## src/rtl/sha256_msg_schedule.sv

```systemverilog
// SHA-256 message-schedule generator: loads 16 big-endian words, then streams W_0..W_{ROUNDS-1}.
// A 16-word shift window holds W_t..W_{t+15}; each output handshake appends W_{t+16}.
module sha256_msg_schedule #(
   parameter int unsigned ROUNDS = 64
) (
   input  logic        clk,
   input  logic        rst,
   input  logic        in_valid,
   output logic        in_ready,
   input  logic [31:0] in_word,
   output logic        w_valid,
   input  logic        w_ready,
   output logic [31:0] w_out,
   output logic [5:0]  w_index,
   output logic        busy
);

   localparam int unsigned WW = 32;
   localparam int unsigned TW = 6;
   localparam int unsigned LW = 4;

   localparam logic [1:0] S_IDLE = 2'd0;
   localparam logic [1:0] S_LOAD = 2'd1;
   localparam logic [1:0] S_EMIT = 2'd2;

   logic [1:0]    state;
   logic [1:0]    next_state;
   logic [WW-1:0] r [16];
   logic [LW-1:0] lcnt;
   logic [TW-1:0] t;
   logic          in_hs;
   logic          out_hs;
   logic          last_word;
   logic          last_round;
   logic [WW-1:0] w_new;

   function automatic logic [WW-1:0] ror(input logic [WW-1:0] x, input int unsigned n);
      return (x >> n) | (x << (WW - n));
   endfunction

   function automatic logic [WW-1:0] sigma0(input logic [WW-1:0] x);
      return ror(x, 7) ^ ror(x, 18) ^ (x >> 3);
   endfunction

   function automatic logic [WW-1:0] sigma1(input logic [WW-1:0] x);
      return ror(x, 17) ^ ror(x, 19) ^ (x >> 10);
   endfunction

   // Handshake qualifiers and the next schedule word W_{t+16}
   always_comb begin
      in_hs      = in_valid & in_ready;
      out_hs     = w_valid & w_ready;
      last_word  = (lcnt == LW'(15));
      last_round = (t == TW'(ROUNDS - 1));
      w_new      = sigma1(r[14]) + r[9] + sigma0(r[1]) + r[0];
   end

   always_ff @(posedge clk) begin
      if (rst) state <= S_IDLE;
      else     state <= next_state;
   end

   always_comb begin
      next_state = state;
      case (state)
         S_IDLE: if (in_hs) next_state = S_LOAD;
         S_LOAD: if (in_hs && last_word) next_state = S_EMIT;
         S_EMIT: if (out_hs && last_round) next_state = S_IDLE;
         default: next_state = S_IDLE;
      endcase
   end

   // Status flags registered from the next state so they line up with the state register
   always_ff @(posedge clk) begin
      if (rst) begin
         in_ready <= 1'b1;
         w_valid  <= 1'b0;
         busy     <= 1'b0;
      end else begin
         in_ready <= (next_state != S_EMIT);
         w_valid  <= (next_state == S_EMIT);
         busy     <= (next_state != S_IDLE);
      end
   end

   always_ff @(posedge clk) begin
      if (rst) begin
         for (int i = 0; i < 16; i++) r[i] <= '0;
         lcnt <= '0;
         t    <= '0;
      end else if (in_hs) begin
         for (int i = 0; i < 15; i++) r[i] <= r[i+1];
         r[15] <= in_word;
         lcnt  <= lcnt + LW'(1);
         t     <= '0;
      end else if (out_hs) begin
         for (int i = 0; i < 15; i++) r[i] <= r[i+1];
         r[15] <= w_new;
         if (last_round) begin
            t    <= '0;
            lcnt <= '0;
         end else begin
            t <= t + TW'(1);
         end
      end
   end

   assign w_out   = r[0];
   assign w_index = t;

endmodule

```

## config.mk

```make
export PLATFORM = ihp-sg13g2
export DESIGN_NAME = sha256_msg_schedule
export DESIGN_NICKNAME = d
export VERILOG_FILES = /design/src/rtl/sha256_msg_schedule.sv
export SDC_FILE = /design/constraint.sdc
export NUM_CORES = 1
export LEC_CHECK = 0
export ABC_AREA = 1
export BUFFER_PORTS_ARGS = -buffer_cell sg13g2_buf_2
export CAP_MARGIN = 40
export CORE_ASPECT_RATIO = 0.5
export CORE_MARGIN = 20
export CORE_UTILIZATION = 50
export CTS_CLUSTER_SIZE = 5
export DETAILED_ROUTE_END_ITERATION = 6
export PLACE_DENSITY = 0.67
export SETUP_SLACK_MARGIN = 0.5
export SLEW_MARGIN = 20
export SYNTH_ARGS = -nofsm -noshare
export SYNTH_HDL_FRONTEND = slang
export SYNTH_SLANG_ARGS = --single-unit
```

## constraint.sdc

```tcl
create_clock -name clk -period 9.7 [get_ports clk]
set_clock_uncertainty 0.05 [all_clocks]
set_input_delay 1.94 -clock clk [delete_from_list [all_inputs] [get_ports clk]]
set_output_delay 1.94 -clock clk [all_outputs]
set_load 0.05 [all_outputs]
```

; Word level (Yosys, flattened, before mapping)
; Memory sizes are Yosys's and may differ from the RTL's.
; Cells that the tools add are included.
[word_totals]
reg_bits = 15
latchBits = 0
ram_bits = 512
mem_bits_ro = 0
input_bits = 36
output_inout_bits = 41
mem_count = 1
[classes]
addsub = 5
n_mul = 0
div = 0
order_cmp = 0
n_eq_ne = 6
n_shift = 0
muxes = 49
n_bitwise = 42
reduce_logical = 8
[mem_list]
columns = name, depth, width, rd, rd_ports_with_merged_regs, wr, line
row1 = r, 16, 32, 16, 0, 16, 28  ; logic [WW-1:0] r [16];
[ops]
columns = operator, n
row1 = two-way mux 32 bit, 32
row2 = adder 32 bit, 3
row3 = bitwise XOR 32 bit, 2
row4 = bitwise OR 1 bit, 32
row5 = bitwise OR 13 x 32 -> 32 bit, 1
row6 = bitwise OR 14 x 32 -> 32 bit, 1
row7 = bitwise OR 15 x 32 -> 32 bit, 1
row8 = bitwise OR 25 x 32 -> 32 bit, 1
row9 = bitwise XOR 32 x 22 -> 32 bit, 1
row10 = bitwise XOR 32 x 29 -> 32 bit, 1
row11 = two-way mux 4 bit, 3
row12 = two-way mux 1 bit, 9
row13 = adder 6 x 1 -> 6 bit (second input constant), 1
row14 = equality test 6 bit (second input constant), 1
row15 = two-way mux 2 bit, 3
row16 = two-way mux 6 bit, 1
row17 = case mux 2 bit (3 select lines), 1
row18 = nonzero test 2 bit, 3
row19 = adder 4 x 1 -> 4 bit (second input constant), 1
row20 = equality test 2 bit (second input constant), 2
row21 = equality test 4 bit (second input constant), 1
row22 = bitwise AND 1 bit, 2
row23 = equality test 2 x 1 -> 1 bit (second input constant), 1
row24 = logical AND 1 bit, 2
row25 = other kinds (4), 4

; Longest topological paths before layout
; Gate-level depths: netlist (run 1).
; An unclocked memory read counts as a cell.
[depth]
depth_word = 8
mapped_depth = 48
mapped_depth_nobuf = 46

; Worst setup path before layout (run 1)
; Ideal clock, no wire load.
[synth_timing]
path_type = reg2reg
startpoint = memory r[14][20]
endpoint = memory r[15][30]
t_arrival_ps = 3199
path_slack_ps = 6330
stages_incl_launch_ff = 41
path_buffers = 1
period_less_slack_ps = 3370
path_cell_list = dfrbpq_1 > buf_16 > xnor2_1 > xnor2_1 > xnor2_1 > xnor2_1 > xor2_1 > xnor2_1 > xnor2_1 > nand2_2 > nand2_2 > nand2_2 > nand2_2 > nand2_2 > nand2_2 > nand3_1 > nand2_2 > nand3_1 > [... 5 more ...] > nand3_1 > nand2_2 > nand3_1 > nand2_2 > nand2_2 > nand2_2 > nand2_2 > nand2_2 > nand2_2 > nand2_2 > nand3_1 > nand2_2 > nand3_1 > nand2_2 > nand3_1 > nand3_1 > nand3_1 > a21oi_2
[synth_lines]
columns = element, line
row1 = start: declaration, 28

==> summary.md, run 1 <==
| Metric | Value |
|---|---|
| Synth top area share | `56.9%` |
| Fin crit share | `43.5%` |
| Post-CTS Setup Bufs | `0` |
| Area grow syn2layout | `22.4%` |
| Vias in the first global route | `19.3k` |
| Initial Util | `51.2%` |
| N_diodes | `0` |
| Internal | `4.99 mW` |
| Clock Latency Late Sink | `approximately 0.33 ns` |
| Tap Cells | `0` |
| CP Launch Type | `register` |
| FF-to-FF Start | `r[14][10]$_DFFE_PP_` |
| Fin nets | `3507` |
| Failing checks | `fanout limit` |
| Clk sinks | `526` |
| Data arrival, critical path | `4.38 ns` |
| VDD IR-drop max | `5.88 mV` |
| DR DRC count | `0` |
| CTS tree | `built` |
| GRT overflow | `0` |
| Crit path required time | `9.86 ns` |
| Crit path max-delay cell type | `dfrbpq_1` |
| Die height | `253 microns` |
| DR vias | `around 18k` |
| First-pass DRT Iterations | `5` |
| Lkg Pwr | `2390 nW` |
| Final setup TNS | `0 ns` |
| CP endpoint kind | `register` |
| Reg-to-reg endpoint | `r[15][30]$_DFFE_PP_` |
| Gpl congestion | `0.495` |
| Worst hold slack | `between 0.2 and 0.25 ns` |
| Max-slew violations | `0` |
| Clock share of power | `between 40% and 50%` |
| Num rows | `55` |
| Yosys reg bits | `~530` |
| Sequential Area | `25800 sq um` |
| Pins over their fanout limit | `1` |
| Wirelength per Cell | `24.5 microns` |
| WHS Path Cells | `2` |
| Vias/cell | `5.28` |
| Most frequent cells in the layout | `dfrbpq_1, tiehi, o21ai_1` |
| WS Path Type | `register to register` |
| Cells after synthesis | `2731` |
| CTS clk-pin slew, worst paths | `roughly 0.020 ns` |
| Switch share | `roughly 16%` |
| CP most frequent cell | `nand2_2` |
| Drt total wl | `85300 microns` |
| Core Area | `88400 sq um` |
| Multi-input logic area | `16200 sq um` |
| YS warnings | `1` |
| Max-Cap Viols | `0` |
| CP top delay family | `simple AND/OR/NAND/NOR gates` |
| Die footprint | `around 120000 sq um` |
| IO Count | `77` |
| Netlist cell types | `27` |
| Antenna-violating nets left | `0` |
| Hpwl dp | `66300 microns` |
| Sequential element share of the synthesized area | `56.9%` |
| Initial drt markers | `656` |
| Crit-path max cell delay | `about 0.32 ns` |
| Post-CTS Hold Buffers | `0` |
| WHS Endpoint | `r[9][5]$_DFFE_PP_` |
| Synth area leaders | `dfrbpq_1, o21ai_1, xnor2_1, nand2_1, inv_1` |
| Final Critical Period | `4.22 ns` |
| CP Max Fanout | `5` |
| Least-Margin Pin Slew | `0.484 ns` |
| Worst slew margin | `about four fifths` |
| Initial antenna violation count | `0` |
| Largest net degree at the start of global routing | `17` |
| Fmax | `0.237 GHz` |
| PortBufs | `76` |
| Pwr dens | `around 110 nW/um^2` |
| Origin of the worst min-delay path | `r[10][5]$_DFFE_PP_` |
| Resize count post-CTS | `0` |
| Root buffer cell | `buf_16` |
| R2r setup slk | `5.48 ns` |
| Global-route wire length before repair | `about 130000 microns` |
| Reg2reg path depth | `40` |
| Total global-route track usage | `9.33%` |
| Tightest Hold Check Type | `register to register` |
| Sequential share of power | `50.3%` |
| Mapped Area | `approximately 45000 sq um` |
| Max Buffers Root-to-Sink | `3` |
| Switching Power | `0.958 mW` |
| Layout filler cell count | `4478` |
| Tot Pwr | `5.95 mW` |
| Unrepaired setup endpoints after global routing | `no` |
| Critical path buffer and inverter count | `0` |
| Fraction of layout cells with a size suffix above 1 | `between 7 and 8%` |
| Final hold violation count | `0` |
| Post-synth top area cell | `dfrbpq_1` |
| Avg Cell Area, Syn | `between 15 and 20 sq um` |
| Combinational power share | `under 10%` |
| Chip width | `466 microns` |
| H-tree Lvls | `4` |
| Status | `finished with violations` |
| Final setup viols | `0` |
| Cts bufs inserted | `123` |
-- stage by stage --
step | setup slack, ns | utilization [%] | cell area (sq um) | std cells
floorplan | 6.33 | - | 49100 | 3256
global placement | 5.18 | 56.0 | 49600 | 3346
detailed placement | 5.11 | 56.0 | 49600 | 3346
CTS | 5.52 | 62.7 | 55400 | 3477
global route | 5.11 | 62.7 | 55400 | 3477
finish | 5.48 | 62.7 | 55400 | 3477
-- Yosys cell counts --
master / count
inv_1: 312
tiehi: 1
xnor2_1: 177
xor2_1: 54
dfrbpq_1: 526
buf_4: 8
and2_1: 5
nand2_1: 353
buf_2: 5
buf_16: 2
a21oi_1: 116
nor2_1: 122
a21o_1: 3
buf_8: 12
nand4_1: 2
nor2b_1: 24
inv_2: 2
nand3b_1: 17
nor3_1: 6
a221oi_1: 2
o21ai_1: 493
buf_1: 145
a21oi_2: 3
nand2b_1: 173
nand2_2: 41
nand3_1: 97
a22oi_1: 30
-- worst max path at each step --
stage	start	end	slack [ns]	cells past startpoint
2_1_floorplan	r[14][20]$_DFFE_PP_	r[15][30]$_DFFE_PP_	6.33	40
5_1_grt	r[14][13]$_DFFE_PP_	r[15][30]$_DFFE_PP_	5.11	39
4_1_cts	in_valid	r[5][24]$_SDFFCE_PN0P_	5.52	15
3_3_place_gp	in_valid	r[3][24]$_SDFFCE_PN0P_	5.18	15
3_5_place_dp	in_valid	r[5][24]$_SDFFCE_PN0P_	5.11	15
6_report	r[14][10]$_DFFE_PP_	r[15][30]$_DFFE_PP_	5.48	40
-- power groups by stage --
stage / clock [mW] / sequential, mW / combinational (mW)
2_1_floorplan: 0 / 3.00 / 0.195
3_3_place_gp: 0 / 3.01 / 0.236
3_5_place_dp: 0 / 3.01 / 0.240
4_1_cts: 2.73 / 2.99 / 0.241
5_1_grt: 2.82 / 2.99 / 0.274
6_report: 2.71 / 2.99 / 0.247
-- state kept, by name (all words and copies together), names as in the netlist --
register,flops
state,2
r,512
in_ready,1
busy,1
w_index,6
lcnt,4
-- worst register-to-register path, delay by kind of cell (launching register included) --
family,cells,stage delay (ns)
compound gates,2,0.28
xor+xnor,3,0.40
flops,1,0.32
simple gates,35,3.06
-- layer usage --
metal   GRT usage (%)  up-vias  wire length, microns
Metal5              0        -                     8
Metal4              0        4                  1460
Metal3           17.1      201                 41700
Metal2           20.5     8025                 42100
Metal1              -    10100                     -
-- cell type report --
type                    instances  share of cell area, %
repair buffers                262                   3.68
inverters                     314                   3.09
clock buffers                 130                   10.6
flip-flops and latches        526                   46.5
multi-input cells            1718                   29.2
tie cells                     526                   6.89
clock inverters                 1                0.00982
-- cells by family after synthesis --
group | share of synthesized area (%)
AND/OR/NAND/NOR | 15.2
AO/OA/AOI/OAI | 13.2
flip-flops | 56.9
buffers and inverters | 7.29
XOR/XNOR | 7.40
other | 0.0160
Power figures use the tool's default switching activity.
==> run 2, diff against run 1 <==
==> constraint.sdc (replaced) <==
create_clock -name clk -period 4.4 [get_ports clk]
set_clock_uncertainty 0.05 [all_clocks]
set_input_delay 0.88 -clock clk [delete_from_list [all_inputs] [get_ports clk]]
set_output_delay 0.88 -clock clk [all_outputs]
set_load 0.05 [all_outputs]
==> summary.md, run 2 (same netlist as run 1, synthesis figures left out) <==
| Metric | Value |
|---|---|
| Switch share | `16.3% (+0.22 points)` |
| DR vias | `19.4k (+5.4%)` |
| Fmax | `0.241 GHz (+1.8%)` |
| Initial drt markers | `1025 (+56%)` |
| Crit-path max cell delay | `0.21 ns (-0.11 ns)` |
| Switching Power | `2.15 mW (+120%)` |
| Most common cell after layout, fill and taps aside | `tiehi` |
| Final setup TNS | `0 ns (unchanged)` |
| PortBufs | `76 (unchanged)` |
| Max Buffers Root-to-Sink | `3 (unchanged)` |
| Tightest Hold Check Type | `register to register` |
| Final Critical Period | `4.15 ns (-0.0738 ns)` |
| Wirelength per Cell | `25.3 microns (+3.3%)` |
| H-tree Lvls | `4 (unchanged)` |
| Data arrival, critical path | `4.30 ns (-0.08 ns)` |
| GRT overflow | `0 (unchanged)` |
| Num rows | `55 (unchanged)` |
| Chip width | `466 microns (unchanged)` |
| Hpwl dp | `69900 microns (+5.4%)` |
| Crit path required time | `4.55 ns (-5.31 ns)` |
| Total global-route track usage | `9.70% (+0.37 points)` |
| Worst slew margin | `56.6% (-24 points)` |
| N_diodes | `0 (unchanged)` |
| Core Area | `88400 sq um (unchanged)` |
| Metal4 routed WL | `3430 microns (+130%)` |
| CP Max Fanout | `5 (unchanged)` |
| Cts bufs inserted | `123 (unchanged)` |
| Least-Margin Pin Slew | `1.09 ns (+0.605 ns)` |
| Most frequent cells in the layout | `tiehi, dfrbpq_1, o21ai_1` |
| Max-slew violations | `0 (unchanged)` |
| Area grow syn2layout | `24.9%` |
| FF-to-FF Start | `r[14][20]$_DFFE_PP_` |
| Sequential share of power | `50.0% (-0.3 points)` |
| CP most frequent cell | `buf_1` |
| Tap Cells | `0 (unchanged)` |
| Clk sinks | `526 (unchanged)` |
| DR DRC count | `0 (unchanged)` |
| Largest net degree at the start of global routing | `17 (unchanged)` |
| Max FFs per register | `512 (unchanged)` |
| CP Launch Type | `register` |
| IO Count | `77 (unchanged)` |
| Combinational power share | `4.5% (+0.4 points)` |
| Clock share of power | `45.4% (-0.2 points)` |
| CP endpoint kind | `register` |
| Initial Util | `51.2% (unchanged)` |
| Global-route wire length before repair | `135000 microns (+3.2%)` |
| Die height | `253 microns (unchanged)` |
| Vias in the first global route | `19.5k (+1.3%)` |
| Final setup viols | `0 (unchanged)` |
| Metal2 wire length | `44200 microns (+5.0%)` |
| Drt total wl | `91700 microns (+7.5%)` |
| Unrepaired setup endpoints after global routing | `yes` |
| Fin crit share | `94.3% (+51 points)` |
| CTS tree | `built` |
| Fin nets | `3648 (+4.0%)` |
| Final non-filler cell total | `3618 (+4.1%)` |
| Routed wl Metal3 | `43900 microns (+5.2%)` |
| Root buffer cell | `buf_16` |
| DP Cell Count | `3360 (+0.42%)` |
| Top reg by flops | `r` |
| Fraction of layout cells with a size suffix above 1 | `7.63% (+0.38 points)` |
| Die footprint | `118000 sq um (unchanged)` |
| Lkg Pwr | `2350 nW (-1.6%)` |
| First-pass DRT Iterations | `5 (unchanged)` |
| Max-Cap Viols | `0 (unchanged)` |
| CP top delay family | `buffers and inverters` |
| CTS clk-pin slew, worst paths | `0.02 ns (about the same)` |
| Failing checks | `fanout limit` |
| Pins over their fanout limit | `1 (unchanged)` |
| Gpl congestion | `0.528 (+6.7%)` |
| Pwr dens | `233 nW/um^2 (+120%)` |
| Critical path buffer and inverter count | `35 (+35)` |
| Antenna-violating nets left | `0 (unchanged)` |
| Final hold violation count | `0 (unchanged)` |
| Vias/cell | `5.35 (+1.3%)` |
| Clock Latency Late Sink | `0.34 ns (about the same)` |
| VDD IR-drop max | `3.24 mV (-45%)` |
| WS Path Type | `register to register` |
| Origin of the worst min-delay path | `r[10][13]$_DFFE_PP_` |
| Initial antenna violation count | `0 (unchanged)` |
| Status | `finished with violations` |
| Crit path from | `r[14][20]$_DFFE_PP_` |
| Internal | `11.0 mW (+120%)` |
| Crit path max-delay cell type | `dfrbpq_2` |
==> run 2: timing repair <==
| item | in CTS | in global routing |
|---|---|---|
| setup buffers | 1 | 126 |
| cloned | 0 | 0 |
| resized for setup | 0 | 12 |
| pin swaps | 0 | 20 |
| hold buffers | 0 | 0 |
| setup endpoints to repair | 3 | 8 |
| endpoints found under the hold margin | 0 | 0 |
==> run 2: layout make-up <==
class	instances	area, sq um
Clock inverter	1	5.44
Inverter	314	1710
Multi-Input combinational cell	1718	16200
Timing Repair Buffer	403	3130
Fill cell	4349	31900
Clock buffer	130	5880
Sequential cell	526	25800
Tie cell	526	3820
==> run 2: worst paths after layout <==
path | end | slack (ns) | cells past startpoint
worst max-delay path | r[15][3]$_DFFE_PP_ | 0.25 | 44
worst min-delay path | r[9][13]$_DFFE_PP_ | 0.23 | 2
worst max register to register | r[15][3]$_DFFE_PP_ | 0.25 | 44
worst min register to register | r[9][13]$_DFFE_PP_ | 0.23 | 2
==> run 2: metrics by stage <==
stage | hold slack, ns | setup WS (ns) | util (%) | instance area, sq um | power (mW)
2_1_floorplan | 0.217 | 1.03 | - | 49100 | 7.05
4_1_cts | 0.221 | 0.517 | 62.9 | 55600 | 13.2
6_report | 0.231 | 0.252 | 64.0 | 56600 | 13.2
3_3_place_gp | 0.223 | 0.561 | 56.2 | 49700 | 7.18
5_1_grt | 0.237 | 0.0479 | 64.0 | 56600 | 13.5
3_5_place_dp | 0.226 | 0.471 | 56.2 | 49700 | 7.18
==> run 2: power by group through the flow <==
stage          Combinational, mW  Clock, mW  Sequential (mW)
2_1_floorplan              0.429          0             6.62
3_5_place_dp               0.547          0             6.64
5_1_grt                    0.660       6.20             6.59
4_1_cts                    0.551       6.01             6.59
3_3_place_gp               0.541          0             6.64
6_report                   0.599       5.99             6.59
==> run 2: layer usage <==
| metal | part of all wire (%) | GRT usage (%) |
|---|---|---|
| Metal5 | 0.17 | 0 |
| Metal3 | 48 | 17.6 |
| Metal2 | 48 | 21.5 |
| Metal4 | 3.7 | 0.0740 |
==> run 2: worst reg2reg max path, delay by kind of cell, from the launching register on <==
| kind | cells | stage delay, ns |
|---|---|---|
| buffers and inverters | 35 | 2.58 |
| DFF | 1 | 0.21 |
| xor gates and xnor gates | 7 | 0.98 |
| AOI/OAI and AO/OA | 2 | 0.19 |
